**src/rtl/alarm_clock_pkg.sv**
```systemverilog
// Shared constants and helpers for the 12-hour alarm-clock core.
// Segment codes are gfedcba, active high.
package alarm_clock_pkg;

   localparam logic [6:0] SEG_0 = 7'b0111111;
   localparam logic [6:0] SEG_1 = 7'b0000110;
   localparam logic [6:0] SEG_2 = 7'b1011011;
   localparam logic [6:0] SEG_3 = 7'b1001111;
   localparam logic [6:0] SEG_4 = 7'b1100110;
   localparam logic [6:0] SEG_5 = 7'b1101101;
   localparam logic [6:0] SEG_6 = 7'b1111101;
   localparam logic [6:0] SEG_7 = 7'b0000111;
   localparam logic [6:0] SEG_8 = 7'b1111111;
   localparam logic [6:0] SEG_9 = 7'b1101111;
   localparam logic [6:0] BLANK = 7'b0000000;

   localparam logic [3:0] RST_HOUR = 4'd12;
   localparam logic [5:0] RST_MIN  = 6'd0;
   localparam int         SCAN_LEN = 33;

   // Returns {hour, pm}; 11->12 flips the half-day, 12->1 does not.
   function automatic logic [4:0] inc_hr(input logic [3:0] h,
                                         input logic       pm);
      if (h == 4'd12) return {4'd1, pm};
      return {h + 4'd1, pm ^ (h == 4'd11)};
   endfunction

   function automatic logic [5:0] inc_min(input logic [5:0] m);
      return (m == 6'd59) ? 6'd0 : m + 6'd1;
   endfunction

   // {tens_present, units} for an hour of 1..12.
   function automatic logic [4:0] hr_bcd(input logic [3:0] h);
      return (h >= 4'd10) ? {1'b1, h - 4'd10} : {1'b0, h};
   endfunction

   function automatic logic [7:0] min_bcd(input logic [5:0] m);
      logic [3:0] tens;
      if      (m >= 6'd50) tens = 4'd5;
      else if (m >= 6'd40) tens = 4'd4;
      else if (m >= 6'd30) tens = 4'd3;
      else if (m >= 6'd20) tens = 4'd2;
      else if (m >= 6'd10) tens = 4'd1;
      else                 tens = 4'd0;
      return {tens, 4'(m - 6'(tens) * 6'd10)};
   endfunction

endpackage

```
**src/rtl/alarm_clock_if.sv**
```systemverilog
// Pin bundle between the pad ring and the alarm-clock core.
// Clock and reset stay outside as plain ports.
interface alarm_clock_if;

   logic        SET_TIME;
   logic        ALARM;
   logic        HOURS;
   logic        MINUTES;
   logic        TOGGLE;
   logic        TEST_MODE;
   logic        TEST_SE;
   logic        TEST_SI;
   logic        SPEAKER;
   logic [13:0] HR;
   logic [13:0] MIN;
   logic        AM_PM;

   modport master (
      output SET_TIME, ALARM, HOURS, MINUTES, TOGGLE,
      output TEST_MODE, TEST_SE, TEST_SI,
      input  SPEAKER, HR, MIN, AM_PM
   );

   modport slave (
      input  SET_TIME, ALARM, HOURS, MINUTES, TOGGLE,
      input  TEST_MODE, TEST_SE, TEST_SI,
      output SPEAKER, HR, MIN, AM_PM
   );

endinterface

```
**src/rtl/seg7_decode.sv**
```systemverilog
// BCD digit to 7-segment (gfedcba, active high).
// Codes above 9 show blank.
module seg7_decode
   import alarm_clock_pkg::*;
(
   input  logic [3:0] bcd,
   output logic [6:0] seg
);

   always_comb begin
      seg = BLANK;
      unique case (bcd)
         4'd0:    seg = SEG_0;
         4'd1:    seg = SEG_1;
         4'd2:    seg = SEG_2;
         4'd3:    seg = SEG_3;
         4'd4:    seg = SEG_4;
         4'd5:    seg = SEG_5;
         4'd6:    seg = SEG_6;
         4'd7:    seg = SEG_7;
         4'd8:    seg = SEG_8;
         4'd9:    seg = SEG_9;
         default: seg = BLANK;
      endcase
   end

endmodule

```
**src/rtl/alarm_clock_core.sv**
```systemverilog
// 12-hour alarm clock with time/alarm edit, 7-seg display
// decode and a single full-scan chain ending at SPEAKER.
module alarm_clock_core
   import alarm_clock_pkg::*;
#(
   parameter int TICKS_PER_MIN = 60
) (
   input logic          CLOCK,
   input logic          RESETN,
   alarm_clock_if.slave bus
);

   localparam int PW = (TICKS_PER_MIN > 2) ? $clog2(TICKS_PER_MIN) : 1;
   localparam logic [PW-1:0] LAST = PW'(TICKS_PER_MIN - 1);

   // Field order is the scan order: first field sits next to TEST_SI.
   typedef struct packed {
      logic          eh;
      logic          em;
      logic          et;
      logic [PW-1:0] presc;
      logic [3:0]    t_hr;
      logic [5:0]    t_min;
      logic          t_pm;
      logic [3:0]    a_hr;
      logic [5:0]    a_min;
      logic          a_pm;
      logic          en;
      logic          spk;
   } st_t;

   localparam int CHAIN = $bits(st_t);

   st_t              q;
   st_t              d;
   logic [CHAIN-1:0] qv;
   logic             rst;
   logic             he;
   logic             me;
   logic             te;
   logic             tick;
   logic             match;
   logic             show_alarm;
   logic [3:0]       src_hr;
   logic [5:0]       src_min;
   logic [4:0]       hb;
   logic [7:0]       mb;
   logic [6:0]       hr_t_seg;
   logic [6:0]       hr_u_seg;
   logic [6:0]       mn_t_seg;
   logic [6:0]       mn_u_seg;

   assign qv    = q;
   assign rst   = RESETN & ~bus.TEST_MODE;
   assign he    = bus.HOURS & ~q.eh;
   assign me    = bus.MINUTES & ~q.em;
   assign te    = bus.TOGGLE & ~q.et;
   assign match = (q.t_hr == q.a_hr) & (q.t_min == q.a_min) &
                  (q.t_pm == q.a_pm);

   always_comb begin
      d      = q;
      tick   = 1'b0;
      d.eh   = bus.HOURS;
      d.em   = bus.MINUTES;
      d.et   = bus.TOGGLE;
      if (bus.SET_TIME) begin
         d.presc = '0;
         if (he) {d.t_hr, d.t_pm} = inc_hr(q.t_hr, q.t_pm);
         if (me) d.t_min = inc_min(q.t_min);
      end else begin
         tick    = (q.presc == LAST);
         d.presc = tick ? '0 : q.presc + PW'(1);
         if (tick) begin
            d.t_min = inc_min(q.t_min);
            if (q.t_min == 6'd59)
               {d.t_hr, d.t_pm} = inc_hr(q.t_hr, q.t_pm);
         end
         if (bus.ALARM) begin
            if (he) {d.a_hr, d.a_pm} = inc_hr(q.a_hr, q.a_pm);
            if (me) d.a_min = inc_min(q.a_min);
         end
      end
      if (te) d.en = ~q.en;
      d.spk = q.en & ~bus.SET_TIME & match;
   end

   always_ff @(posedge CLOCK) begin
      if (rst) begin
         q       <= '0;
         q.t_hr  <= RST_HOUR;
         q.a_hr  <= RST_HOUR;
         q.t_min <= RST_MIN;
         q.a_min <= RST_MIN;
      end else if (bus.TEST_SE) begin
         q <= {bus.TEST_SI, qv[CHAIN-1:1]};
      end else begin
         q <= d;
      end
   end

   assign show_alarm = bus.ALARM & ~bus.SET_TIME;
   assign src_hr     = show_alarm ? q.a_hr  : q.t_hr;
   assign src_min    = show_alarm ? q.a_min : q.t_min;
   assign hb         = hr_bcd(src_hr);
   assign mb         = min_bcd(src_min);

   seg7_decode u_hr_t (.bcd({3'b000, hb[4]}), .seg(hr_t_seg));
   seg7_decode u_hr_u (.bcd(hb[3:0]),         .seg(hr_u_seg));
   seg7_decode u_mn_t (.bcd(mb[7:4]),         .seg(mn_t_seg));
   seg7_decode u_mn_u (.bcd(mb[3:0]),         .seg(mn_u_seg));

   assign bus.HR      = {hb[4] ? hr_t_seg : BLANK, hr_u_seg};
   assign bus.MIN     = {mn_t_seg, mn_u_seg};
   assign bus.AM_PM   = show_alarm ? q.a_pm : q.t_pm;
   assign bus.SPEAKER = q.spk;

endmodule

```
**src/flat_wrapper.sv**
```systemverilog
// flat-port wrapper written by rule: the top's interface ports become plain ports
module alarm_clock_core_flat import alarm_clock_pkg::*;
#(
   parameter int TICKS_PER_MIN = 60
)
  (CLOCK, RESETN, bus_SET_TIME, bus_ALARM, bus_HOURS, bus_MINUTES, bus_TOGGLE, bus_TEST_MODE, bus_TEST_SE, bus_TEST_SI, bus_SPEAKER, bus_HR, bus_MIN, bus_AM_PM);
  alarm_clock_if bus_i ();
  input logic CLOCK;
  input logic RESETN;
  input wire logic [$bits(bus_i.SET_TIME)-1:0] bus_SET_TIME;
  input wire logic [$bits(bus_i.ALARM)-1:0] bus_ALARM;
  input wire logic [$bits(bus_i.HOURS)-1:0] bus_HOURS;
  input wire logic [$bits(bus_i.MINUTES)-1:0] bus_MINUTES;
  input wire logic [$bits(bus_i.TOGGLE)-1:0] bus_TOGGLE;
  input wire logic [$bits(bus_i.TEST_MODE)-1:0] bus_TEST_MODE;
  input wire logic [$bits(bus_i.TEST_SE)-1:0] bus_TEST_SE;
  input wire logic [$bits(bus_i.TEST_SI)-1:0] bus_TEST_SI;
  output wire logic [$bits(bus_i.SPEAKER)-1:0] bus_SPEAKER;
  output wire logic [$bits(bus_i.HR)-1:0] bus_HR;
  output wire logic [$bits(bus_i.MIN)-1:0] bus_MIN;
  output wire logic [$bits(bus_i.AM_PM)-1:0] bus_AM_PM;
  assign bus_i.SET_TIME = bus_SET_TIME;
  assign bus_i.ALARM = bus_ALARM;
  assign bus_i.HOURS = bus_HOURS;
  assign bus_i.MINUTES = bus_MINUTES;
  assign bus_i.TOGGLE = bus_TOGGLE;
  assign bus_i.TEST_MODE = bus_TEST_MODE;
  assign bus_i.TEST_SE = bus_TEST_SE;
  assign bus_i.TEST_SI = bus_TEST_SI;
  assign bus_SPEAKER = bus_i.SPEAKER;
  assign bus_HR = bus_i.HR;
  assign bus_MIN = bus_i.MIN;
  assign bus_AM_PM = bus_i.AM_PM;
  alarm_clock_core #(.TICKS_PER_MIN(TICKS_PER_MIN)) u_core (.CLOCK(CLOCK), .RESETN(RESETN), .bus(bus_i));
endmodule
```
**config.mk**
```make
export PLATFORM = ihp-sg13g2
export DESIGN_NAME = alarm_clock_core_flat
export DESIGN_NICKNAME = d
export VERILOG_FILES = /design/src/rtl/alarm_clock_pkg.sv /design/src/rtl/alarm_clock_if.sv /design/src/rtl/seg7_decode.sv /design/src/rtl/alarm_clock_core.sv /design/src/flat_wrapper.sv
export SDC_FILE = /design/constraint.sdc
export NUM_CORES = 1
export LEC_CHECK = 0
export BUFFER_PORTS_ARGS = -buffer_cell sg13g2_buf_4
export CAP_MARGIN = 30
export CORE_UTILIZATION = 40
export DETAILED_ROUTE_END_ITERATION = 7
export PLACE_DENSITY = 0.66
export REMOVE_ABC_BUFFERS = 1
export SYNTH_ARGS = -nofsm -noshare
export SYNTH_HDL_FRONTEND = slang
export SYNTH_SLANG_ARGS = --single-unit
export TNS_END_PERCENT = 20
```
**constraint.sdc**
```tcl
create_clock -name CLOCK -period 2.15 [get_ports CLOCK]
set_input_delay 0.43 -clock CLOCK [delete_from_list [all_inputs] [get_ports CLOCK]]
set_output_delay 0.43 -clock CLOCK [all_outputs]
set_load 0.01 [all_outputs]
```
## Word-level counts from Yosys, hierarchy flattened

Memories as Yosys holds them, arrays and structs flattened.
Index checks and enable logic that the tools add are counted.

- Register bits: 33
- Bits in latches: 0
- Bits in writable memories: 0
- ROM bits: 448
- Bits of input ports: 10
- Output and inout bits: 30
- Logic and storage cells: 114
- Memories: 4

Memories:

| name | depth | width | read ports | clocked after memory_dff | wr ports | line | source |
|---|---|---|---|---|---|---|---|
| (name not given) | 16 | 7 | 1 | 0 | 0 | seg7_decode.sv:12 | `unique case (bcd)` |
| (name not given) | 16 | 7 | 1 | 0 | 0 | seg7_decode.sv:12 |  |
| (name not given) | 16 | 7 | 1 | 0 | 0 | seg7_decode.sv:12 |  |
| (name not given) | 16 | 7 | 1 | 0 | 0 | seg7_decode.sv:12 |  |

- Add/subtract/negate cells: 7
- $mul: 1
- Divide/modulo/power cells: 0
- $lt $le $gt $ge: 6
- Equality and inequality tests: 14
- Shifts and indexed selects: 0
- Mux-type cells: 42
- Bitwise operators: 17
- Reductions and logical operators: 11

Operators with widths:

| cell | number |
|---|---|
| 2-to-1 mux 6 bit | 6 |
| 2-to-1 mux 11 bit | 3 |
| 2-to-1 mux 33 bit | 1 |
| 2-to-1 mux 4 bit | 8 |
| 2-to-1 mux 5 bit | 6 |
| adder 6 x 1 -> 6 bit, second input constant | 3 |
| == test 6 bit, second input constant | 3 |
| 2-to-1 mux 17 bit | 1 |
| == test 4 bit, second input constant | 4 |
| 2-to-1 mux 1 bit | 16 |
| greater-or-equal comparator 6 x 5 -> 1 bit, second input constant | 2 |
| greater-or-equal comparator 6 bit, second input constant | 2 |
| bitwise AND 1 bit | 9 |
| AND reduction 3 bit | 3 |
| adder 4 x 1 -> 4 bit, second input constant | 2 |
| nonzero test 2 bit | 4 |
| 2-to-1 mux 7 bit | 1 |
| == test 6 bit | 1 |
| greater-or-equal comparator 6 x 4 -> 1 bit, second input constant | 1 |
| inequality test 3 x 1 -> 1 bit, second input constant | 2 |
| NOT 1 bit | 6 |
| nonzero test 3 bit | 2 |
| == test 4 bit | 1 |
| greater-or-equal comparator 4 bit, second input constant | 1 |
| 9 further kinds | 10 |

## Depth between registers and ports, before layout

Gate-level depths: netlist (run 1).
An unclocked memory read counts as a cell.

- Depth in word-level cells: 12
- Gate-level depth with buffers: 11
- Depth with buffers taken out: 7

## Modules after synthesis

A second synthesis (run 1) with hierarchy kept.

- Cells, all modules: 458
- Area, all modules: 5,803.6 um^2

By module, submodules not included:

| module | times used | cells each | area each (um^2) | sequential area each (um^2) |
|---|---|---|---|---|
| alarm_clock_core | 1 | 363 | 4,838.5 | 1,616.6 |
| seg7_decode at u_core.u_hr_t ... | 3 | 24 | 252.2 | 0.0 |
| seg7_decode at u_core.u_hr_u | 1 | 23 | 208.6 | 0.0 |

## Least setup slack after synthesis (run 1)

OpenSTA, ideal clock, no wires.

- Path type: input-to-output
- From: in bus_SET_TIME
- To: out bus_MIN[1]
- Arrival time: 1.531 ns
- Path slack: 0.189 ns
- Cell stages on the path: 10
- Buffers on the path: 3
- Cell sequence: buf_16 nand2b_2 buf_8 buf_16 mux2_2 nor4_1 nor4_1 a21oi_2 nor4_2 a21o_1

- Word-level cells in the longest chain between the ends: 12
- Elaborated cells on any way between the ends: 16
- Those cells by class: add/sub: 1; mul: 1; order compare: 5; mux: 6; bitwise: 2; memory: 1

Ends and longest elaborated chain:

| element | line | source |
|---|---|---|
| from (decl) | flat_wrapper.sv:10 | `input wire logic [$bits(bus_i.SET_TIME)-1:0] bus_SET_TIME;` |
| NOT 1 bit (*) | alarm_clock_core.sv:102 | `assign show_alarm = bus.ALARM & ~bus.SET_TIME;` |
| bitwise AND 1 bit (*) | alarm_clock_core.sv:102 |  |
| 2-to-1 mux 6 bit (*) | alarm_clock_core.sv:104 | `assign src_min = show_alarm ? q.a_min : q.t_min;` |
| greater-or-equal comparator 6 x 4 -> 1 bit | alarm_clock_pkg.sv:43 | `else if (m >= 6'd10) tens = 4'd1;` |
| 2-to-1 mux 1 bit | alarm_clock_pkg.sv:43 |  |
| 2-to-1 mux 4 bit | alarm_clock_pkg.sv:42 | `else if (m >= 6'd20) tens = 4'd2;` |
| 2-to-1 mux 4 bit | alarm_clock_pkg.sv:41 | `else if (m >= 6'd30) tens = 4'd3;` |
| 2-to-1 mux 4 bit | alarm_clock_pkg.sv:40 | `else if (m >= 6'd40) tens = 4'd4;` |
| 2-to-1 mux 4 bit | alarm_clock_pkg.sv:39 | `if (m >= 6'd50) tens = 4'd5;` |
| multiplier 4 x 3 -> 3 bit | alarm_clock_pkg.sv:45 | `return {tens, 4'(m - 6'(tens) * 6'd10)};` |
| subtractor 4 bit (*) | alarm_clock_pkg.sv:45 |  |
| memory (16 x 7 bit) (*) | - |  |
| to (decl) | flat_wrapper.sv:20 | `output wire logic [$bits(bus_i.MIN)-1:0] bus_MIN;` |

Mark *: on every way between the ends. The rest lies on a longest branch, timed or not.

## Worst setup path in the final report (run 1)

Same ends and word-level chain as after synthesis.

==> metrics.md, run 1 <==
| Metric | Value |
|---|---|
| Status | complete, no violations |
| FF/Latch Area | 1620 um^2 |
| Cells along the critical path | buf_4 > nand2b_2 > buf_1 > mux2_1 > buf_2 > a21oi_1 > o21ai_1 > nor3_1 > a21o_1 > a21o_1 > buf_4 |
| Syn Inst Count | 484 |
| Max stage delay on crit path | roughly 0.17 ns |
| Max-slew headroom at the worst pin | 0.850 |
| Layout area overhead | 14.7% |
| Die X | 160 um |
| Total power | roughly 2.1 mW |
| Setup violations, final | 0 |
| Fin crit period | 2.09 ns |
| Syn Area/Cell | 12.8 um^2 |
| CP endpoint kind | output port |
| Crit. Startpoint | bus_SET_TIME |
| Vias in the first global route | 3376 |
| Pwr dens | between 200 and 300 nW/um^2 |
| Final wirelength | about 12 mm |
| #FFs+latches synth | 33 |
| LEAKAGE | 516 nW |
| Crit path max fanout | 8 |
| Min-delay src | u_core.q[1]$_SDFFE_PP0P_ |
| Critical path class | in -> out |
| Max Freq | 478 MHz |
| Area of the multi-input gates | 3890 um^2 |
| PnR worst setup slack | between 0.05 and 0.06 ns |
| Final setup skew | 0.00877 ns |
| Inserted Clock Buffers | 9 |
| Pins over their fanout limit | 0 |
| Initial DRC Count | between 100 and 150 |
| Top_reg_cell synth | dfrbpq_1 |
| Slew Limit Fails | 0 |
| Post-route cell area | 7110 um^2 |
| Share of layout cells above drive strength 1 | 0.150 |
| DRT Pass-1 Iters | 4 |
| DR WL/cell | 21.6 um |
| Syn Std Cell Area | 6200 um^2 |
| ANT nets after route | 0 |
| Largest net degree at the start of global routing | 9 |
| Delay-heaviest family, CP | compound AO/OA/AOI/OAI gates |
| Clk Latency, worst-skew pair | 0.23 ns |
| Tightest Hold Check Type | reg -> reg |
| Area leader, netlist | dfrbpq_1 |
| Tapcells | 0 |
| Total gr overflow | 0 |
| Post-DP Area | 6800 um^2 |
| H-Tree Level Count | 3 |
| Main area contributors after synthesis | dfrbpq_1 (26%), mux2_1 (7.3%), a21oi_1 (6.9%) |
| Max Buffers Root-to-Sink | 2 |
| Seq/Total Area, Yosys | 0.261 |
| # IOs | 40 |
| CTS tree | built |
| Yosys Warn Count | 1 |
| All-layer global routing usage | 0.0663 |
| Maximum vdd ir drop | around 7500 uV |
| Post-synth top cells | nor2_1 (49), a21oi_1 (47), buf_1 (39) |
| Required @ worst endpoint | 1.72 ns |
| Root Driver | buf_4 |
| Antenna violations before repair | 0 |
| First-pass GRT wire length | 20.3 mm |
| Hold WS | 0.285 ns |
| DR vias | between 3000 and 4000 |
| Die ar. | 25400 um^2 |
| Count leader, synth | nor2_1 |
| R2r startpoint | u_core.q[15]$_SDFFE_PP0P_ |
| Fill cells | roughly 960 |
| Post-synth cell types | 37 |
| Setup WS pre-CTS | a little under 0.02 ns |
| Worst Tran Pin Value | between 0.3 and 0.4 ns |
| Clk slew on worst S/H paths | approximately 0.040 ns |
| Synth top area share | 0.261 |
| Core area | 15000 um^2 |
| DP HPWL | 9.96 mm |
| Clock sink total | 33 |
| Startpoint types | input pin |
| Rows | 32 |
| Critical Path AT | 1.66 ns |
| Max-Cap Viols | 0 |
| DRC | 0 |
| Starting Density | 0.414 |
| Fin. Hold Viols | 0 |
| Gpl congestion | roughly 0.49 |
| Slowest CP cell | mux2_1 |
| Period utilisation layout | 0.973 |
| Die Y | 160 um |
| N_diodes | 0 |
| CP bufs+invs | 4 |
| DR vias/cell | 5.96 |
| Net count, final | 577 |
| Buffers on Ports | 34 |
==> per-stage QoR <==
step                      TNS, ns  std cells   util
final                           0        572  0.475
after floorplan           -0.0140        460      -
after global placement          0        554  0.454
after CTS                       0        570  0.465
after global routing      -0.0360        572  0.475
after detailed placement        0        554  0.454
==> routing by layer <==
metal | up-vias | wire, um | track usage
Metal1 | 1783 | - | -
Metal2 | 1539 | 6600 | 0.173
Metal5 | - | 15 | 0
Metal4 | 3 | 461 | 0.000531
Metal3 | 84 | 5300 | 0.100
==> logic make-up (layout without fill, tap and decap cells) <==
family | count (synthesis) | after routing | share of synthesized area
muxes | 27 | 27 | 0.0796
and+or+nand+nor | 208 | 208 | 0.298
other | 2 | 38 | 0.00234
xor gates and xnor gates | 31 | 31 | 0.0726
AOI/OAI and AO/OA | 105 | 105 | 0.167
buffers and inverters | 78 | 130 | 0.120
DFF | 33 | 33 | 0.261
==> registers in the layout, summed over array words and instances (netlist names) <==
signal and cells:
u_core.q 32, u_core.bus.SPEAKER 1
==> where the power goes <==
part	internal [mW]	switching [mW]
clock network	0.163	0.166
logic	0.416	0.413
registers	0.906	0.0558
total	1.49	0.635
==> cell type report <==
cell class	count	share of cell area
multi-input combinational	371	0.547
sequential	33	0.227
timing repair buffer	96	0.150
tie	38	0.0388
clock buffer	9	0.0184
inverter	18	0.0138
clock inverter	7	0.00536
==> tightest hold or removal path, delay by kind of cell, from the launching register on <==
kind / cells / cell delay (ns)
AOI/OAI and AO/OA: 1 / 0.03
and+or+nand+nor: 1 / 0.04
DFF: 1 / 0.19
==> path summary, 6_finish.rpt <==
check	end	slack, ns	cells after the start
min	u_core.bus.SPEAKER$_SDFF_PP0_	0.29	2
min reg2reg	u_core.bus.SPEAKER$_SDFF_PP0_	0.29	2
max	bus_MIN[1]	0.06	11
max reg2reg	u_core.q[21]$_SDFFE_PP0P_	0.74	8
==> timing repair <==
| item | in CTS | in global routing |
|---|---|---|
| resized for setup | 0 | 27 |
| setup endpoints to repair | 0 | 7 |
| setup buffers | 0 | 2 |
| hold buffers | 0 | 0 |
==> layout by cell type (no fill, tap or decap), types with 4 or more instances in the layout <==
master / Yosys / routed
mux2_2: 2 / 8
nor2_1: 49 / 48
tiehi: 1 / 33
nand3_1: 14 / 14
nand2_1: 35 / 34
nor3_2: 4 / 5
buf_1: 39 / 47
and2_1: 19 / 19
tielo: 1 / 5
nor2b_1: 18 / 16
dfrbpq_1: 33 / 33
nor3_1: 19 / 18
buf_2: 9 / 6
a22oi_1: 12 / 12
inv_1: 18 / 25
nand2b_1: 15 / 15
xor2_1: 17 / 17
buf_4: 5 / 47
a221oi_1: 4 / 4
nor4_1: 12 / 10
buf_8: 5 / 5
nor2_2: 3 / 4
o21ai_1: 32 / 32
xnor2_1: 14 / 14
a21o_1: 8 / 8
a21oi_1: 47 / 46
mux2_1: 25 / 19
or2_1: 7 / 7
nand4_1: 5 / 5
(Power assumes the default switching activity.)
==> run 2, diff against run 1 <==
--- a/config.mk
+++ b/config.mk
@@ -9,7 +9,7 @@
 export CAP_MARGIN = 30
 export CORE_UTILIZATION = 40
 export DETAILED_ROUTE_END_ITERATION = 7
-export PLACE_DENSITY = 0.66
+export PLACE_DENSITY = 0.57
 export REMOVE_ABC_BUFFERS = 1
 export SYNTH_ARGS = -nofsm -noshare
 export SYNTH_HDL_FRONTEND = slang
==> run 2 against run 1 <==
Against the previous run:
- register-to-register slack improved by 0.04 ns
- combinational power rose by 3.6%
- critical path depth did not move
- non-clock buffer count rose by 5
- utilization rose by 0.70 points
- critical path type unchanged
- critical endpoint unchanged
==> metrics.md, run 2 (synthesis results as in run 1) <==
| Metric | Value |
|---|---|
| Status | complete, no violations |
| Critical Path AT | 1.68 ns (+0.02 ns) |
| Cells along the critical path | buf_16 > nand2b_2 > buf_1 > mux2_2 > buf_8 > buf_1 > a22oi_1 > a22oi_1 > a21o_1 > a21o_1 > buf_8 |
| DRC | 0 (unchanged) |
| Startpoint types | input pin |
| CTS Hold Bufs | 0 (unchanged) |
| Root Driver | buf_4 |
| Buffers on Ports | 34 (unchanged) |
| Max stage delay on crit path | 0.19 ns (+0.02 ns) |
| H-Tree Level Count | 3 (unchanged) |
| Clk slew on worst S/H paths | 0.04 ns (about the same) |
| Initial DRC Count | 133 (-8.9%) |
| Rows | 32 (unchanged) |
| Post-DP Area | 6810 um^2 (+0.13%) |
| DR vias | 3416 (+0.21%) |
| Max-slew headroom at the worst pin | 0.846 (-0.00422) |
| Highest-count cells in the layout ignoring fill and taps | nor2_1 (47), buf_1 (47), a21oi_1 (46) |
| Fin. Hold Viols | 0 (unchanged) |
| DP HPWL | 10.4 mm (+4.6%) |
| Total power | 2.15 mW (+1.4%) |
| Tapcells | 0 (unchanged) |
| Layout area overhead | 16.4% |
| Max Freq | 475 MHz (-0.62%) |
| Slowest CP cell | mux2_2 |
| Number of flip-flops in the largest register | 32 (unchanged) |
| DRT Pass-1 Iters | 4 (unchanged) |
| Largest net degree at the start of global routing | 9 (unchanged) |
| Busiest metal layer after global routing | Metal2 |
| Max Buffers Root-to-Sink | 2 (unchanged) |
| Share of layout cells above drive strength 1 | 0.149 (-0.00130) |
| Metal2 usage | 0.186 (+0.0133) |
| Slew Limit Fails | 0 (unchanged) |
| Gpl congestion | 0.486 (-1.1%) |
| Required @ worst endpoint | 1.72 ns (about the same) |
| Core area | 15000 um^2 (unchanged) |
| Die X | 160 um (unchanged) |
| Period utilisation layout | 0.979 (+0.00607) |
| Global Route Metal4 Usage | 0 (-0.000531) |
| Pins over their fanout limit | 0 (unchanged) |
| Tightest Hold Check Type | reg -> reg |
| CP endpoint kind | output port |
| All-layer global routing usage | 0.0705 (+0.00416) |
| Fin crit period | 2.11 ns (+0.0131 ns) |
| Inserted Clock Buffers | 9 (unchanged) |
| Clock sink total | 33 (unchanged) |
| Critical path class | in -> out |
| Worst R2R Path Depth | 7 (-1) |
| CP bufs+invs | 5 (+1) |
| # IOs | 40 (unchanged) |
| Final setup skew | 0.00869 ns (-0.0000759 ns) |
| Die Y | 160 um (unchanged) |
| Fill cells | 935 (-2.5%) |
| Crit path max fanout | 6 (-2) |
| Die ar. | 25400 um^2 (unchanged) |
| Post-route cell area | 7220 um^2 (+1.5%) |
| Delay-heaviest family, CP | compound AO/OA/AOI/OAI gates |
| Clk Latency, worst-skew pair | 0.23 ns (about the same) |
| LEAKAGE | 517 nW (+0.15%) |
| Cell depth of the worst setup path | 11 (unchanged) |
| Worst Tran Pin Value | 0.386 ns (+0.0106 ns) |
| Net count, final | 582 (+0.87%) |
| RSZ-0062 raised after global routing | yes |
| Setup violations, final | 0 (unchanged) |
| Starting Density | 0.414 (unchanged) |
| ANT nets after route | 0 (unchanged) |
| Final wirelength | 13.2 mm (+6.4%) |
| Antenna violations before repair | 0 (unchanged) |
| Reg with most FFs | u_core.q |
| Max-Cap Viols | 0 (unchanged) |
| CTS tree | built |
| Vias in the first global route | 3419 (+1.3%) |
| First-pass GRT wire length | 21.3 mm (+4.7%) |
| N_diodes | 0 (unchanged) |
| Pwr dens | 298 nW/um^2 (-0.12%) |
| DR WL/cell | 22.8 um (+5.5%) |
| Total gr overflow | 0 (unchanged) |
| Maximum vdd ir drop | 4230 uV (-43%) |
| WHS Path Cells | 2 (unchanged) |
| DR vias/cell | 5.92 (-0.66%) |
| Metal3 Resource Use GR | 0.105 (+0.00487) |
==> run 2: cell types whose count changed in the layout (fill, tap and decap cells not counted) <==
cell | previous run | this run
mux2_2 | 8 | 3
buf_4 | 47 | 45
nor2_1 | 48 | 47
nor4_2 | 3 | 4
mux2_1 | 19 | 24
nor2_2 | 4 | 5
nor2b_1 | 16 | 18
buf_2 | 6 | 11
nor2b_2 | 2 | 0
nor4_1 | 10 | 9
buf_16 | 0 | 2
==> run 2: final cells by class <==
type / count / area [um^2] / share of cell area
Clock buffer: 9 / 131 / 0.0181
Tie cell: 38 / 276 / 0.0382
Timing Repair Buffer: 101 / 1170 / 0.162
Clock inverter: 7 / 38.1 / 0.00528
Inverter: 18 / 98.0 / 0.0136
Multi-Input combinational cell: 371 / 3880 / 0.538
Sequential cell: 33 / 1620 / 0.224
==> run 2: worst paths after layout <==
kind	startpoint	to	slack, ns
setup reg to reg	u_core.q[17]$_SDFFE_PP0P_	u_core.q[13]$_SDFFE_PP0P_	0.78
setup / recovery	bus_SET_TIME	bus_MIN[1]	0.04
hold / removal	u_core.q[31]$_SDFF_PP0_	u_core.q[30]$_SDFF_PP0_	0.31
hold reg to reg	u_core.q[31]$_SDFF_PP0_	u_core.q[30]$_SDFF_PP0_	0.31
==> run 2: timing repair <==
action / CTS / global route
pin swaps: 0 / 7
endpoints found under the setup margin: 3 / 7
gates cloned: 0 / 0
setup buffers: 3 / 3
resized for setup: 3 / 25
==> run 2: metal layers <==
| layer | wire length [um] | part of all wire |
|---|---|---|
| Metal2 | 7090 | 0.54 |
| Metal5 | 0 | 0 |
| Metal3 | 5620 | 0.43 |
| Metal4 | 458 | 0.035 |
==> run 2: per-stage QoR <==
step	hold slack [ns]	util	setup WS [ns]	setup TNS [ns]	instances
after floorplan	0.258	-	-0.0140	-0.0140	460
final	0.306	0.482	0.0443	0	577
after detailed placement	0.295	0.454	-0.0285	-0.0521	555
after global routing	0.326	0.482	-0.0294	-0.0683	577
after global placement	0.292	0.454	-0.0282	-0.0490	555
after CTS	0.308	0.468	0.0192	0	574
==> run 2: worst register-to-register path, stage by stage, from the launching register on <==
cell	delay, ns
dfrbpq_1	0.27
buf_1	0.16
nand2_1	0.15
nor4_1	0.27
nor3_2	0.15
a21oi_1	0.11
nor2_1	0.05
nor3_1	0.09
==> run 2: power by group <==
part | internal [mW] | switching (mW) | total [mW]
registers | 0.906 | 0.0547 | 0.960
logic | 0.434 | 0.425 | 0.859
clock network | 0.163 | 0.167 | 0.330
total | 1.50 | 0.646 | 2.15
==> run 3, diff against run 2 <==
--- a/config.mk
+++ b/config.mk
@@ -9,9 +9,10 @@
 export CAP_MARGIN = 30
 export CORE_UTILIZATION = 40
 export DETAILED_ROUTE_END_ITERATION = 7
-export PLACE_DENSITY = 0.57
+export PLACE_DENSITY = 0.58
 export REMOVE_ABC_BUFFERS = 1
 export SYNTH_ARGS = -nofsm -noshare
 export SYNTH_HDL_FRONTEND = slang
+export SYNTH_HIERARCHICAL = 1
 export SYNTH_SLANG_ARGS = --single-unit
 export TNS_END_PERCENT = 20
==> run 3 against run 2 <==
Against the previous run:
- synthesized cell count down 5.4%
- the run now ends with negative setup slack unresolved
- setup slack worse by 0.23 ns
- die area down 5.0%
- largest power group unchanged
- flip-flop and latch count unchanged
- combinational power down 11%
- clock-buffer cell count unchanged
- critical endpoint is now bus_MIN[0]
==> metrics.md, run 3 <==
| Metric | Value |
|---|---|
| Max Freq | 429 MHz (-9.7%) |
| Metal4 WL | 318 um (-31%) |
| Period utilisation layout | 1.09 (+0.106) |
| Commonest non-fill, non-tap cell in the layout | buf_1 |
| Top_reg_cell synth | dfrbpq_1 |
| Syn Std Cell Area | 5800 um^2 (-6.4%) |
| Slack of the worst reg-to-reg path | 0.43 ns (-0.35 ns) |
| Die Y | 155 um (-2.5%) |
| Synth top area share | 0.279 (+0.0179) |
| Largest net degree at the start of global routing | 11 (+2) |
| Failing checks | negative setup slack |
| Antenna violations before repair | 0 (unchanged) |
| Post-synth cell types | 35 (-5.4%) |
| DRT Pass-1 Iters | 4 (unchanged) |
| Net count, final | 616 (+5.8%) |
| CTS Hold Bufs | 0 (unchanged) |
| Reg with most FFs | u_core/q |
| Max-Cap Viols | 0 (unchanged) |
| Gpl congestion | 0.469 (-3.5%) |
| Share of power burned in registers | 0.460 (+0.013) |
| Pwr dens | 277 nW/um^2 (-7.1%) |
| DR vias | 3420 (+0.12%) |
| Total gr overflow | 0 (unchanged) |
| Worst Tran Pin Value | 0.505 ns (+0.119 ns) |
| Worst R2R Path Depth | 7 (unchanged) |
| Layout area overhead | 26.3% |
| Area of the multi-input gates | 3790 um^2 (-2.5%) |
| Required @ worst endpoint | 1.72 ns (about the same) |
| Min-delay src | u_core/q[1]$_SDFFE_PP0P_ |
| Die ar. | 24200 um^2 (-5.0%) |
| Seq/Total Area, Yosys | 0.279 (+0.0179) |
| Critical Path End | bus_MIN[0] |
| R2r startpoint | u_core/q[18]$_SDFFE_PP0P_ |
| N_diodes | 0 (unchanged) |
| Final setup skew | 0.00882 ns (+0.000133 ns) |
| Die X | 155 um (-2.5%) |
| Critical path class | in -> out |
| Initial DRC Count | 185 (+39%) |
| RR Endpoint | u_core/q[13]$_SDFFE_PP0P_ |
| #FFs+latches synth | 33 (unchanged) |
| Int Pwr | 1.44 mW (-4.0%) |
| Number of flip-flops in the largest register | 32 (unchanged) |
| DR vias/cell | 5.60 (-5.5%) |
| Setup violations, final | 14 (+14) |
| Clk slew on worst S/H paths | 0.04 ns (about the same) |
| RSZ-0062 raised after global routing | yes |
| PnR worst setup slack | -0.183 ns (-0.227 ns) |
| Clock sink total | 33 (unchanged) |
| Final Util | 0.521 (+0.0395) |
| Share of layout cells above drive strength 1 | 0.157 (+0.00807) |
| Hold WS | 0.298 ns (-0.00754 ns) |
| Root Driver | buf_4 |
| All-layer global routing usage | 0.0725 (+0.00203) |
| ANT nets after route | 0 (unchanged) |
| Maximum vdd ir drop | 7340 uV (+73%) |
| Slew Limit Fails | 0 (unchanged) |
| Main area contributors after synthesis | dfrbpq_1 (28%), nand2_1 (6.3%), o21ai_1 (6.3%) |
| DP HPWL | 9.71 mm (-6.8%) |
| TNS Setup | -1.85 ns (-1.85 ns) |
| Tightest Hold Check Type | reg -> reg |
| Crit path max fanout | 6 (unchanged) |
| First-pass GRT wire length | 20.9 mm (-2.1%) |
| Metal2 wire length | 6.91 mm (-2.4%) |
| Logic gate share of total power | 0.375 (-0.024) |
| Vias in the first global route | 3478 (+1.7%) |
| Startpoint types | input pin |
| DR WL/cell | 20.3 um (-11%) |
| Fill cells | 868 (-7.2%) |
| Final wirelength | 12.4 mm (-5.7%) |
| LEAKAGE | 450 nW (-13%) |
| Clk Latency, worst-skew pair | 0.23 ns (about the same) |
| H-Tree Level Count | 3 (unchanged) |
| Fin crit period | 2.33 ns (+0.227 ns) |
| Inserted Clock Buffers | 9 (unchanged) |
| Max Buffers Root-to-Sink | 2 (unchanged) |
| # IOs | 40 (unchanged) |
| CP endpoint kind | output port |
| Sw Share | 0.288 (-0.0122) |
| Critical Path AT | 1.90 ns (+0.22 ns) |
| Rows | 31 (-3.1%) |
| Pins over their fanout limit | 0 (unchanged) |
| Max-slew headroom at the worst pin | 0.798 (-0.0475) |
| Sw power | 0.585 mW (-9.4%) |
| Syn Inst Count | 458 (-5.4%) |
| Status | finished, violations left |
| Count leader, synth | nand2_1 |
| Fin. Hold Viols | 0 (unchanged) |
| FF/Latch Area | 1620 um^2 (unchanged) |
| Tapcells | 0 (unchanged) |
| DRC | 0 (unchanged) |
| Area leader, netlist | dfrbpq_1 |
| Yosys Warn Count | 8 (+7) |
| CTS tree | built |
| Clock power frac | 0.165 (+0.011) |
| Starting Density | 0.413 (-0.00123) |
| Post-synth top cells | nand2_1 (50), nor2_1 (43), o21ai_1 (40) |
| Syn Area/Cell | 12.7 um^2 (-1.1%) |
| DR WL Metal3 | 5.17 mm (-7.9%) |
| Core area | 14100 um^2 (-6.1%) |
| Buffers on Ports | 38 (+12%) |
| Crit. Startpoint | bus_ALARM |
| Highest-count cells in the layout ignoring fill and taps | buf_1 (57), nand2_1 (48), buf_4 (45) |
-- run 3: cell types whose count changed after synthesis, sizes merged, moves of 6 or more --
| cell | previous run | this run |
|---|---|---|
| a21oi | 49 | 35 |
| nor3 | 23 | 11 |
| a22oi | 12 | 18 |
| nand2b | 17 | 26 |
| nor2 | 52 | 43 |
| a221oi | 4 | 10 |
| nor4 | 13 | 6 |
| nand2 | 35 | 50 |
| buf | 60 | 32 |
| o21ai | 32 | 40 |
| mux2 | 27 | 16 |
| nor2b | 18 | 24 |
-- run 3: worst min-delay path by stage --
stage                     slack (ns)  cells after the start                       endpoint
after floorplan                 0.26                      2  u_core/bus.SPEAKER$_SDFF_PP0_
after global placement          0.29                      2  u_core/bus.SPEAKER$_SDFF_PP0_
after detailed placement        0.29                      2  u_core/bus.SPEAKER$_SDFF_PP0_
after CTS                       0.31                      2  u_core/bus.SPEAKER$_SDFF_PP0_
after global routing            0.32                      2  u_core/bus.SPEAKER$_SDFF_PP0_
final                           0.30                      2  u_core/bus.SPEAKER$_SDFF_PP0_
-- run 3: cells by family after synthesis --
kind of cell	count (synthesis)	synth area share
AOI/OAI and AO/OA	111	0.193
DFF	33	0.279
xor gates and xnor gates	30	0.0750
muxes	16	0.0513
buffers and inverters	50	0.0757
and+or+nand+nor	216	0.324
other	2	0.00250
-- run 3: worst max-delay path, stage by stage --
cell and delay (ns):
buf_16 0.05, nor2b_2 0.16, buf_2 0.13, mux2_2 0.14, buf_1 0.08, nand3_1 0.07
o21ai_1 0.05, a22oi_1 0.08, o21ai_1 0.22, nand2b_1 0.16, nor2_2 0.06, a221oi_1 0.12
buf_4 0.15
-- run 3: power by group through the flow --
| stage | sequential (mW) | combinational [mW] | clock [mW] |
|---|---|---|---|
| after floorplan | 0.944 | 0.387 | 0 |
| after global placement | 0.942 | 0.694 | 0 |
| after detailed placement | 0.943 | 0.704 | 0 |
| after CTS | 0.933 | 0.734 | 0.347 |
| after global routing | 0.939 | 0.842 | 0.374 |
| final | 0.933 | 0.761 | 0.335 |
-- run 3: layout make-up --
cell class,count,area share
multi-input combinational,373,0.517
clock buffer,9,0.0178
inverter,18,0.0141
timing repair buffer,116,0.171
sequential,33,0.221
clock inverter,7,0.00520
tie,55,0.0545
-- run 3: metal layers --
layer / share of wire / vias up / global-route usage
Metal5: 0 / - / 0
Metal4: 0.026 / 0 / 0.00284
Metal3: 0.42 / 65 / 0.110
Metal2: 0.56 / 1511 / 0.186
Metal1: - / 1844 / -
-- run 3: through the flow --
stage,power (mW),worst slack (ns),instance area [um^2],cells
finish,2.03,-0.183,7330,611
global route,2.16,-0.335,7330,611
CTS,2.01,-0.141,7230,608
detailed placement,1.65,-0.195,6910,584
global placement,1.64,-0.152,6910,584
floorplan,1.33,-0.274,5850,479
-- run 3: timing repair --
item                                   CTS  global route
resized for setup                       18            18
setup endpoints to repair               20            25
endpoints found under the hold margin    0             0
pin swaps                               18            13
setup buffers                            8             5
